File: src/rtl/serial_arith_pkg.sv
// rtl/serial_arith_pkg.sv - shared FSM state enum and default width for the serial subtractor
package serial_arith_pkg;

  localparam int DEFAULT_WIDTH = 8;

  typedef enum logic [1:0] {
    IDLE  = 2'd0,
    SHIFT = 2'd1,
    DONE  = 2'd2
  } state_e;

endpackage

File: src/rtl/serial_subtractor_if.sv
// rtl/serial_subtractor_if.sv - request/result bundle between a requester and the serial subtractor
interface serial_subtractor_if
  import serial_arith_pkg::*;
#(
  parameter int WIDTH = DEFAULT_WIDTH
);

  logic             start;
  logic [WIDTH-1:0] a;
  logic [WIDTH-1:0] b;
  logic             busy;
  logic             done;
  logic [WIDTH-1:0] diff;
  logic             borrow;

  modport master (
    output start, a, b,
    input  busy, done, diff, borrow
  );

  modport slave (
    input  start, a, b,
    output busy, done, diff, borrow
  );

endinterface

File: src/rtl/full_subtractor.sv
// rtl/full_subtractor.sv - one-bit combinational full subtractor (a - b - bin)
module full_subtractor (
  input  logic a,
  input  logic b,
  input  logic bin,
  output logic d,
  output logic bout
);

  assign d    = a ^ b ^ bin;
  assign bout = (~a & b) | (~(a ^ b) & bin);

endmodule

File: src/rtl/serial_subtractor.sv
// rtl/serial_subtractor.sv - bit-serial LSB-first unsigned subtractor, one bit per SHIFT cycle
module serial_subtractor
  import serial_arith_pkg::*;
#(
  parameter int WIDTH = DEFAULT_WIDTH
) (
  input logic          clk,
  input logic          rst,
  serial_subtractor_if.slave bus
);

  localparam int            CW   = $clog2(WIDTH);
  localparam logic [CW-1:0] LAST = CW'(WIDTH - 1);

  state_e           state_q, state_d;
  logic [WIDTH-1:0] a_q, a_d;
  logic [WIDTH-1:0] b_q, b_d;
  logic [WIDTH-1:0] res_q, res_d;
  logic [WIDTH-1:0] diff_q, diff_d;
  logic             br_q, br_d;
  logic             borrow_q, borrow_d;
  logic [CW-1:0]    cnt_q, cnt_d;
  logic             busy_q, busy_d;
  logic             done_q, done_d;
  logic             d_bit;
  logic             br_next;

  full_subtractor u_fs (
    .a    (a_q[0]),
    .b    (b_q[0]),
    .bin  (br_q),
    .d    (d_bit),
    .bout (br_next)
  );

  always_comb begin
    state_d  = state_q;
    a_d      = a_q;
    b_d      = b_q;
    res_d    = res_q;
    diff_d   = diff_q;
    br_d     = br_q;
    borrow_d = borrow_q;
    cnt_d    = cnt_q;
    case (state_q)
      IDLE: begin
        if (bus.start) begin
          state_d = SHIFT;
          a_d     = bus.a;
          b_d     = bus.b;
          res_d   = '0;
          br_d    = 1'b0;
          cnt_d   = '0;
        end
      end
      SHIFT: begin
        res_d = {d_bit, res_q[WIDTH-1:1]};
        a_d   = a_q >> 1;
        b_d   = b_q >> 1;
        br_d  = br_next;
        // last bit: publish the fully shifted result and final borrow on the same edge
        if (cnt_q == LAST) begin
          state_d  = DONE;
          cnt_d    = '0;
          diff_d   = {d_bit, res_q[WIDTH-1:1]};
          borrow_d = br_next;
        end else begin
          cnt_d = cnt_q + 1'b1;
        end
      end
      DONE:    state_d = IDLE;
      default: state_d = IDLE;
    endcase
    busy_d = (state_d == SHIFT);
    done_d = (state_d == DONE);
  end

  always_ff @(posedge clk) begin
    if (rst) begin
      state_q  <= IDLE;
      a_q      <= '0;
      b_q      <= '0;
      res_q    <= '0;
      diff_q   <= '0;
      br_q     <= 1'b0;
      borrow_q <= 1'b0;
      cnt_q    <= '0;
      busy_q   <= 1'b0;
      done_q   <= 1'b0;
    end else begin
      state_q  <= state_d;
      a_q      <= a_d;
      b_q      <= b_d;
      res_q    <= res_d;
      diff_q   <= diff_d;
      br_q     <= br_d;
      borrow_q <= borrow_d;
      cnt_q    <= cnt_d;
      busy_q   <= busy_d;
      done_q   <= done_d;
    end
  end

  assign bus.busy   = busy_q;
  assign bus.done   = done_q;
  assign bus.diff   = diff_q;
  assign bus.borrow = borrow_q;

endmodule

File: src/flat_wrapper.sv
// flat-port wrapper written by rule: the top's interface ports become plain ports
module serial_subtractor_flat import serial_arith_pkg::*;
#(
  parameter int WIDTH = DEFAULT_WIDTH
)
  (clk, rst, bus_start, bus_a, bus_b, bus_busy, bus_done, bus_diff, bus_borrow);
  serial_subtractor_if #(.WIDTH(WIDTH)) bus_i ();
  input logic clk;
  input logic rst;
  input wire logic [$bits(bus_i.start)-1:0] bus_start;
  input wire logic [$bits(bus_i.a)-1:0] bus_a;
  input wire logic [$bits(bus_i.b)-1:0] bus_b;
  output wire logic [$bits(bus_i.busy)-1:0] bus_busy;
  output wire logic [$bits(bus_i.done)-1:0] bus_done;
  output wire logic [$bits(bus_i.diff)-1:0] bus_diff;
  output wire logic [$bits(bus_i.borrow)-1:0] bus_borrow;
  assign bus_i.start = bus_start;
  assign bus_i.a = bus_a;
  assign bus_i.b = bus_b;
  assign bus_busy = bus_i.busy;
  assign bus_done = bus_i.done;
  assign bus_diff = bus_i.diff;
  assign bus_borrow = bus_i.borrow;
  serial_subtractor #(.WIDTH(WIDTH)) u_core (.clk(clk), .rst(rst), .bus(bus_i));
endmodule
File: config.mk
export PLATFORM = ihp-sg13g2
export DESIGN_NAME = serial_subtractor_flat
export DESIGN_NICKNAME = d
export VERILOG_FILES = /design/src/rtl/serial_arith_pkg.sv /design/src/rtl/serial_subtractor_if.sv /design/src/rtl/full_subtractor.sv /design/src/rtl/serial_subtractor.sv /design/src/flat_wrapper.sv
export SDC_FILE = /design/constraint.sdc
export NUM_CORES = 1
export LEC_CHECK = 0
export ABC_AREA = 1
export ABC_CLOCK_PERIOD_IN_PS = 1630
export BUFFER_PORTS_ARGS = -buffer_cell sg13g2_buf_2
export CORE_ASPECT_RATIO = 1.1
export CORE_MARGIN = 24
export CORE_UTILIZATION = 55
export CTS_CLUSTER_SIZE = 5
export DETAILED_ROUTE_END_ITERATION = 8
export PLACE_DENSITY_LB_ADDON = 0.25
export SLEW_MARGIN = 25
export SYNTH_ARGS = -nofsm -noshare
export SYNTH_HDL_FRONTEND = slang
export SYNTH_SLANG_ARGS = --single-unit
File: constraint.sdc
create_clock -name clk -period 1.63 [get_ports clk]
set_clock_uncertainty 0.2 [all_clocks]
set_input_delay 0.0815 -clock clk [delete_from_list [all_inputs] [get_ports clk]]
set_output_delay 0.0815 -clock clk [all_outputs]
set_load 0.02 [all_outputs]
==> flow_metrics.py, run 1 <==
metrics = {
    "synth": {
        "yosysWarnings": 1,
        "synth_xor_area_frac": 0,
        "syn_avg_cell_area_sq_um": 16.7,
        "synth.area.mux_share": 0,
        "synth_seq_cells": 38,
        "synth_top_area_frac": 0.600,
        "netlist_top_cells_area": "dfrbpq_1, o21ai_1, inv_1, a221oi_1, nor2_1",
        "ys_seq_area_frac": 0.600,
        "synth_cell_type_count": 17,
        "postSynthCellCount": 186,
        "synth_comb_area_leader": "compound AO/OA/AOI/OAI gates",
        "synth_area_sq_um": 3100,
        "synth-simple-area-share": 0.0883,
        "synth_compound_area_frac": 0.207,
        "yosysTopAreaCell": "dfrbpq_1",
    },
    "clock_network": {
        "root_buffer": "buf_4",
        "clk_pin_slew_ps": 40,
        "cts_setup_buffers": 0,
        "htreeDepth": 3,
        "cts_tree": "built",
        "insertion_delay_ps": 220,
        "clockBufferDepth": 2,
        "cts_sinks": 38,
        "cts_buffers": 9,
        "post_cts_resized": 0,
    },
    "detailed_routing": {
        "post_drt_wl_per_cell_um": 19.4,
        "ant_nets": 0,
        "drc": 0,
        "drtIter0Drc": 76,
        "wl_mm": 5.56,
        "first_pass_iters": 4,
        "vias": 1485,
        "vias_per_cell": 5.17,
    },
    "floorplanning": {
        "fp.coreArea_sq_um": 5410,
        "initial_core_util": 0.574,
        "io_pins": 30,
        "taps": 0,
        "dieHeight_um": 127,
        "dieArea_sq_um": 15200,
        "rows": 20,
        "dieWidth_um": 120,
    },
    "flow_run": {
        "drv_cap": 0,
    },
    "global_routing": {
        "grt_max_degree": 9,
        "first_global_vias": 1505,
        "grt_pass1_wl_mm": 9.03,
        "grt_usage": 0.0549,
        "antenna_found_initial": 0,
        "overflow": 0,
    },
    "setup_path": {
        "start_kind": "input pin",
        "cp_data_required_time_ps": 1510,
        "max_stage_delay_ps": 360,
        "cp_common_cell": "buf_1",
        "cp_max_fo": 7,
        "cp_top_family": "buffers and inverters",
        "path_buf_inv": 4,
        "endpoint_kind": "flop",
        "arrival_ps": 1270,
        "crit_path_top_delay_cell": "dlygate4sd3_1",
        "path_cells": "dlygate4sd3_1 > buf_2 > o21ai_1 > buf_1 > buf_1 > a221oi_1",
        "critical_path_class": "in2reg",
    },
    "pwr": {
        "swShare": 0.159,
        "p_comb_frac": 0.075,
        "vdd.ir_drop.worst_v": 0.00309,
        "power.density_nw_per_um2": 456,
        "p_leak_nw": 106,
        "p_sw_mw": 0.297,
        "pwr-share-seq": 0.706,
        "pwr-share-clk": 0.219,
        "power.internal_mw": 1.57,
    },
    "timing": {
        "worstMarginPinSlew_ps": 298,
        "drv_slew": 0,
        "period_needed_ps": 1390,
        "finalHoldViolCount": 0,
        "relSlewSlack": 0.881,
        "max_freq_mhz": 719,
        "finalSetupViolCount": 0,
        "tns_ps": 0,
        "fin_crit_sh": 0.853,
        "drv_fanout": 0,
        "hold_ws_ps": 101,
        "rsz0062_at_grt": "no",
    },
    "cells_and_area": {
        "instances_no_fill": 287,
        "fin_area_sq_um": 4100,
        "num-nets-final": 306,
        "diodes": 0,
        "nFillCells": 241,
        "mostFrequentLayoutCells": "inv_1, dfrbpq_1, tiehi",
        "drive_gt1_frac": 0.150,
        "final_common_cell": "inv_1",
        "area_delta_synth_final_pct": 32.1,
    },
    "placement": {
        "placed_area_sq_um": 3670,
        "dpl.hpwl_mm": 3.97,
        "gp_congestion": 0.497,
        "io_buffers": 29,
        "placedCellCount": 258,
    },
    "worst_hold_path": {
        "hp-class": "reg2reg",
    },
    "status": {
        "outcome": "finished, final reports clean",
    },
}
## registers in the layout (all words and copies together), names as in the netlist
signal,flops
u_core.a_q,8
u_core.b_q,8
u_core.br_q,1
u_core.bus.borrow,1
u_core.bus.busy,1
u_core.bus.diff,8
u_core.cnt_q,3
u_core.res_q,7
u_core.state_q,1
## synthesized netlist by cell type
cell	instances
nor2_1	18
a21oi_1	13
o21ai_1	26
nand3_1	3
inv_1	40
inv_4	1
inv_2	1
a221oi_1	14
buf_8	1
nand2_1	8
a22oi_1	8
nor3_1	3
nor2b_1	1
tiehi	1
nor2_2	2
buf_1	8
dfrbpq_1	38
## layer usage
metal	wire length, um	track usage	vias up
Metal5	0	0	-
Metal4	218	0.00313	0
Metal3	2320	0.0827	47
Metal2	3030	0.141	623
Metal1	-	-	815
## kinds of logic after synthesis
group                  Yosys count
other                            1
DFF                             38
buffers and inverters           51
and+or+nand+nor                 35
AOI/OAI and AO/OA               61
## what timing repair did
action                                 in CTS  in global routing
hold buffers                               18                  0
setup endpoints to repair                   0                  0
endpoints found under the hold margin      21                  0
## metrics by stage
| stage | setup WS, ps | utilization | power, mW |
|---|---|---|---|
| 2_1_floorplan | 389 | - | 1.40 |
| 3_3_place_gp | 446 | 0.678 | 1.44 |
| 3_5_place_dp | 369 | 0.678 | 1.44 |
| 4_1_cts | 296 | 0.758 | 1.88 |
| 5_1_grt | 178 | 0.758 | 1.94 |
| 6_report | 239 | 0.758 | 1.87 |
## power by group through the flow
stage               Clock [mW]  Sequential (mW)  Combinational, mW
floorplan                    0             1.33             0.0717
global placement             0             1.33              0.109
detailed placement           0             1.33              0.110
CTS                      0.424             1.32              0.136
global route             0.458             1.32              0.158
finish                   0.411             1.32              0.140
## cell type report
cell class	count	area, sq um	share of cell area
clock buffers	9	131	0.0319
clock inverters	2	10.9	0.00265
inverters	42	236	0.0575
multi-input cells	96	918	0.224
flip-flops and latches	38	1860	0.454
tie cells	38	276	0.0673
repair buffers	62	668	0.163
## path summary, 6_finish.rpt
check                                    start                           end  slack [ps]  cells past startpoint
setup / recovery                     bus_start    u_core.a_q[5]$_SDFFE_PP0P_         240                      6
hold / removal    u_core.cnt_q[2]$_SDFFE_PP0P_  u_core.cnt_q[2]$_SDFFE_PP0P_         100                      1
setup reg to reg    u_core.bus.busy$_SDFF_PP0_    u_core.a_q[5]$_SDFFE_PP0P_         310                      4
hold reg to reg   u_core.cnt_q[2]$_SDFFE_PP0P_  u_core.cnt_q[2]$_SDFFE_PP0P_         100                      1
No activity file was read; power rests on OpenSTA's default activity.
==> run 2: changes to the inputs <==
--- a/config.mk
+++ b/config.mk
@@ -14,6 +14,7 @@
 export CTS_CLUSTER_SIZE = 5
 export DETAILED_ROUTE_END_ITERATION = 8
 export PLACE_DENSITY_LB_ADDON = 0.25
+export SETUP_SLACK_MARGIN = 0.5
 export SLEW_MARGIN = 25
 export SYNTH_ARGS = -nofsm -noshare
 export SYNTH_HDL_FRONTEND = slang
==> run 2 against run 1 <==
  * Die area is the same
  * Sequential share of layout area shrank 1.9 points
  * Power grew 3.5%
  * Clock power grew 11%
  * Sequential cell count is the same
  * Register-to-register slack gained 230 ps
  * Design area grew 4.5%
  * Non-clock buffer count grew 12
  * Sequential power is essentially flat
  * Critical path depth grew 1
  * Critical endpoint is now u_core.bus.diff[6]$_SDFFE_PP0P_
  * Largest cell class unchanged
==> flow_metrics.py, run 2 (same netlist as run 1, synthesis figures left out) <==
metrics = {
    "detailed_routing": {
        "vias": 1574,
        "first_pass_iters": 4,
        "ant_nets": 0,
        "wl_metal2_mm": 3.41,
        "drtIter0Drc": 124,
        "post_drt_wl_per_cell_um": 19.9,
        "vias_per_cell": 5.18,
        "wl_mm": 6.04,
        "route.metal3.wl_mm": 2.43,
        "wl_metal4_um": 200,
        "drc": 0,
    },
    "pwr": {
        "power.density_nw_per_um2": 452,
        "p_sw_mw": 0.316,
        "pwr-share-seq": 0.682,
        "power.internal_mw": 1.62,
        "pwr-share-clk": 0.236,
        "p_leak_nw": 98.1,
        "p_comb_frac": 0.082,
        "vdd.ir_drop.worst_v": 0.00477,
        "swShare": 0.163,
    },
    "placement": {
        "io_buffers": 29,
        "gp_congestion": 0.496,
        "dpl.hpwl_mm": 4.01,
        "placed_area_sq_um": 3690,
    },
    "timing": {
        "rsz0062_at_grt": "yes",
        "fin_crit_sh": 0.666,
        "period_needed_ps": 1090,
        "finalHoldViolCount": 0,
        "tns_ps": 0,
        "worstMarginPinSlew_ps": 173,
        "relSlewSlack": 0.931,
        "finalSetupViolCount": 0,
        "max_freq_mhz": 921,
        "drv_fanout": 0,
        "drv_slew": 0,
    },
    "global_routing": {
        "overflow": 0,
        "antenna_found_initial": 0,
        "grt_pass1_wl_mm": 10.1,
        "grt_max_degree": 9,
        "grt_usage": 0.0591,
        "first_global_vias": 1645,
    },
    "floorplanning": {
        "fp.coreArea_sq_um": 5410,
        "rows": 20,
        "dieArea_sq_um": 15200,
        "initial_core_util": 0.574,
        "taps": 0,
        "dieWidth_um": 120,
        "io_pins": 30,
        "dieHeight_um": 127,
    },
    "status": {
        "outcome": "finished, final reports clean",
    },
    "flow_run": {
        "drv_cap": 0,
    },
    "cells_and_area": {
        "diodes": 0,
        "register_area_sq_um": 1870,
        "final_common_cell": "inv_1",
        "nFillCells": 230,
        "drive_gt1_frac": 0.171,
        "num-nets-final": 318,
        "mostFrequentLayoutCells": "inv_1, tiehi, dfrbpq_1",
        "fin_area_sq_um": 4280,
        "multi_input_area_sq_um": 918,
        "area_delta_synth_final_pct": 38.0,
    },
    "clock_network": {
        "cts_sinks": 38,
        "cts_buffers": 9,
        "clk_pin_slew_ps": 40,
        "htreeDepth": 3,
        "clockBufferDepth": 2,
        "root_buffer": "buf_4",
        "insertion_delay_ps": 210,
        "cts_tree": "built",
    },
    "worst_hold_path": {
        "hp-class": "in2reg",
    },
    "setup_path": {
        "cp_data_required_time_ps": 1520,
        "start_kind": "flop",
        "critical_path_class": "reg2reg",
        "cp_max_fo": 4,
        "endpoint_kind": "flop",
        "arrival_ps": 970,
    },
}
## run 2: worst paths after layout
check	start	end	slack, ps	cells after the start
setup / recovery	u_core.bus.busy$_SDFF_PP0_	u_core.bus.diff[6]$_SDFFE_PP0P_	540	7
hold / removal	rst	u_core.res_q[7]$_SDFFE_PP0P_	30	4
setup reg to reg	u_core.bus.busy$_SDFF_PP0_	u_core.bus.diff[6]$_SDFFE_PP0P_	540	7
hold reg to reg	u_core.res_q[1]$_SDFFE_PP0P_	u_core.bus.diff[0]$_SDFFE_PP0P_	100	2
## run 2: metrics by stage
step | worst slack [ps] | std cells | hold WS (ps) | util | total power, mW
after floorplan | 434 | 223 | -65.8 | - | 1.40
after detailed placement | 406 | 262 | 39.9 | 0.683 | 1.45
after global routing | 464 | 304 | 63.4 | 0.792 | 2.00
final | 544 | 304 | 25.9 | 0.792 | 1.94
after CTS | 506 | 302 | 20.4 | 0.786 | 1.93
after global placement | 423 | 262 | 42.7 | 0.683 | 1.45
## run 2: cell type report
type / instances / share of cell area
Clock buffer: 14 / 0.0390
Timing Repair Buffer: 74 / 0.189
Multi-Input combinational cell: 96 / 0.214
Tie cell: 38 / 0.0644
Inverter: 42 / 0.0551
Clock inverter: 2 / 0.00254
Sequential cell: 38 / 0.435
## run 2: timing repair
| action | CTS | global route |
|---|---|---|
| resized for setup | 6 | 5 |
| endpoints found under the hold margin | 24 | 0 |
| setup buffers | 4 | 2 |
| setup endpoints to repair | 30 | 25 |
| pin swaps | 1 | 2 |
| hold buffers | 20 | 0 |
## run 2: per-layer routing
| layer | track usage | part of all wire | up-vias |
|---|---|---|---|
| Metal5 | 0 | 0 | - |
| Metal1 | - | - | 842 |
| Metal4 | 0.000938 | 0.033 | 0 |
| Metal3 | 0.0868 | 0.40 | 48 |
| Metal2 | 0.157 | 0.56 | 684 |
## run 2: worst max-delay path, stage by stage, from the launching register on
cell and delay, ps:
dfrbpq_2 210, inv_2 40, nor2_2 110, inv_4 50, nor2_2 80, buf_1 130
o21ai_1 70, a21oi_1 70
## run 2: power groups by stage
stage | logic (mW) | registers, mW | clock network, mW
final | 0.158 | 1.32 | 0.457
after global routing | 0.179 | 1.32 | 0.498
after CTS | 0.148 | 1.32 | 0.466
after detailed placement | 0.113 | 1.34 | 0
after global placement | 0.110 | 1.33 | 0
after floorplan | 0.0719 | 1.33 | 0
==> run 3: changes to the inputs <==
--- a/config.mk
+++ b/config.mk
@@ -6,7 +6,7 @@
 export NUM_CORES = 1
 export LEC_CHECK = 0
 export ABC_AREA = 1
-export ABC_CLOCK_PERIOD_IN_PS = 1630
+export ABC_CLOCK_PERIOD_IN_PS = 1030
 export BUFFER_PORTS_ARGS = -buffer_cell sg13g2_buf_2
 export CORE_ASPECT_RATIO = 1.1
 export CORE_MARGIN = 24
==> constraint.sdc (replaced) <==
create_clock -name clk -period 1.03 [get_ports clk]
set_clock_uncertainty 0.2 [all_clocks]
set_input_delay 0.0515 -clock clk [delete_from_list [all_inputs] [get_ports clk]]
set_output_delay 0.0515 -clock clk [all_outputs]
set_load 0.02 [all_outputs]
==> run 3 against run 2 <==
  * The flow now finishes with violations (negative hold slack, negative setup slack)
  * Register-to-register slack worse by 660 ps
  * Clock-buffer cell count did not move
  * Worst hold slack lost 220 ps
  * Critical path type unchanged
  * Highest routed layer unchanged
==> flow_metrics.py, run 3 (same netlist as run 1, synthesis figures left out) <==
metrics = {
    "status": {
        "outcome": "complete, but fails checks",
        "violations": "negative hold slack, negative setup slack",
    },
    "clock_network": {
        "insertion_delay_ps": 220,
        "clk_pin_slew_ps": 50,
        "root_buffer": "buf_4",
        "cts_buffers": 9,
        "clockBufferDepth": 2,
        "cts_sinks": 38,
        "htreeDepth": 3,
        "cts_tree": "built",
    },
    "floorplanning": {
        "initial_core_util": 0.574,
        "io_pins": 30,
        "dieWidth_um": 120,
        "dieArea_sq_um": 15200,
        "taps": 0,
        "rows": 20,
        "fp.coreArea_sq_um": 5410,
        "dieHeight_um": 127,
    },
    "detailed_routing": {
        "wl_metal2_mm": 4.09,
        "ant_nets": 0,
        "vias": 1709,
        "wl_mm": 7.39,
        "first_pass_iters": 4,
        "drtIter0Drc": 157,
        "vias_per_cell": 5.60,
        "post_drt_wl_per_cell_um": 24.2,
        "drc": 0,
        "wl_metal4_um": 503,
        "route.metal3.wl_mm": 2.80,
    },
    "pwr": {
        "p_comb_frac": 0.093,
        "power.internal_mw": 2.58,
        "vdd.ir_drop.worst_v": 0.00421,
        "pwr-share-clk": 0.234,
        "p_sw_mw": 0.528,
        "swShare": 0.170,
        "pwr-share-seq": 0.674,
        "power.density_nw_per_um2": 676,
        "p_leak_nw": 97.4,
    },
    "setup_path": {
        "start_kind": "flop",
        "crit_path_top_delay_cell": "dfrbpq_1",
        "path_cells": "nand3_1 > nor2_2 > buf_2 > o21ai_1 > a21oi_1",
        "r2r-start": "u_core.cnt_q[1]$_SDFFE_PP0P_",
        "cp_max_fo": 4,
        "reg2reg_to": "u_core.bus.diff[4]$_SDFFE_PP0P_",
        "endpoint_kind": "flop",
        "arrival_ps": 1040,
        "max_stage_delay_ps": 200,
        "critical_path_class": "reg2reg",
        "r2r_slack_ps": -110,
        "reg2regPathDepth": 5,
        "cp_data_required_time_ps": 930,
    },
    "cells_and_area": {
        "multi_input_area_sq_um": 991,
        "register_area_sq_um": 1880,
        "diodes": 0,
        "nFillCells": 165,
        "mostFrequentLayoutCells": "inv_1, tiehi, buf_1",
        "num-nets-final": 319,
        "drive_gt1_frac": 0.315,
        "area_delta_synth_final_pct": 48.0,
        "postLayoutCoreUtil": 0.850,
    },
    "timing": {
        "drv_fanout": 0,
        "period_needed_ps": 1140,
        "finalSetupViolCount": 16,
        "finalHoldViolCount": 22,
        "layout_setup_ws_ps": -114,
        "drv_slew": 0,
        "worstMarginPinSlew_ps": 181,
        "relSlewSlack": 0.928,
        "max_freq_mhz": 874,
        "fin_crit_sh": 1.11,
        "hold_ws_ps": -199,
        "rsz0062_at_grt": "yes",
    },
    "global_routing": {
        "overflow": 0,
        "first_global_vias": 1599,
        "grt_pass1_wl_mm": 10.1,
        "grt_max_degree": 9,
        "grt_usage": 0.0609,
        "antenna_found_initial": 0,
    },
    "placement": {
        "post-place-ws_ps": -4.53,
        "gp_congestion": 0.511,
        "io_buffers": 29,
        "dpl.hpwl_mm": 4.21,
    },
    "worst_hold_path": {
        "hp-class": "in2reg",
        "min_from": "rst",
        "hold-path-cell-count": 2,
        "holdPathEnd": "u_core.res_q[2]$_SDFFE_PP0P_",
    },
    "flow_run": {
        "drv_cap": 0,
    },
}
## run 3: cell types whose count changed in the layout (fill, tap and decap cells not counted), moves of 4 or more
cell and delta:
buf_2 -9, dlygate4sd3_1 -20, a21oi_1 -4, dfrbpq_2 +10, nor2_1 -5, nor2_2 +5, dfrbpq_1 -10, buf_1 +6
a21oi_2 +4, buf_8 +22, inv_1 -4, inv_2 +4
## run 3: critical path, delay by kind of cell, from the launching register on
kind | cells | cell delay [ps]
AO/OA/AOI/OAI | 2 | 160
buffers and inverters | 1 | 130
AND/OR/NAND/NOR | 2 | 330
flip-flops | 1 | 200
## run 3: repair_timing
| item | CTS | global route |
|---|---|---|
| gates cloned | 0 | 0 |
| hold endpoints to repair | 22 | 22 |
| pin swaps | 7 | 11 |
| resized for setup | 42 | 22 |
| setup endpoints to repair | 49 | 49 |
| setup buffers | 11 | 8 |
## run 3: power by group through the flow
stage	combinational (mW)	clock (mW)	sequential (mW)
after CTS	0.241	0.734	2.09
after detailed placement	0.206	0	2.11
final	0.289	0.726	2.09
after global routing	0.316	0.798	2.10
after global placement	0.202	0	2.11
after floorplan	0.126	0	2.11
## run 3: layout make-up
class                           instances  share of cell area
Sequential cell                        38               0.410
Clock inverter                          2             0.00237
Clock buffer                           14              0.0363
Timing Repair Buffer                   75               0.223
Multi-Input combinational cell         96               0.216
Tie cell                               38              0.0600
Inverter                               42              0.0529
## run 3: stage by stage
step	hold WS [ps]	instance area, sq um	cells	setup TNS, ps	total power, mW
final	-199	4600	305	-907	3.11
after global routing	-211	4600	305	-2310	3.21
after CTS	-212	4400	297	-15.4	3.07
after detailed placement	18.8	3830	270	-4.53	2.32
after global placement	22.8	3830	270	0	2.31
after floorplan	-95.8	3430	223	-1880	2.24
## run 3: how the worst max path moves through the flow
stage	start	endpoint	slack [ps]	cells after the start
finish	u_core.cnt_q[1]$_SDFFE_PP0P_	u_core.bus.diff[4]$_SDFFE_PP0P_	-110	5
global route	u_core.cnt_q[1]$_SDFFE_PP0P_	u_core.bus.diff[4]$_SDFFE_PP0P_	-160	5
CTS	u_core.bus.busy$_SDFF_PP0_	u_core.bus.diff[6]$_SDFFE_PP0P_	-6	7
detailed placement	u_core.cnt_q[2]$_SDFFE_PP0P_	u_core.bus.diff[3]$_SDFFE_PP0P_	-5	5
global placement	u_core.bus.busy$_SDFF_PP0_	u_core.res_q[7]$_SDFFE_PP0P_	20	6
floorplan	u_core.bus.busy$_SDFF_PP0_	u_core.bus.diff[5]$_SDFFE_PP0P_	-160	7
## run 3: routing by layer
layer   up-vias  GRT usage  share of wire
Metal5        -          0              0
Metal4        0          0          0.068
Metal3       97     0.0863           0.38
Metal2      764      0.167           0.55
Metal1      848          -              -
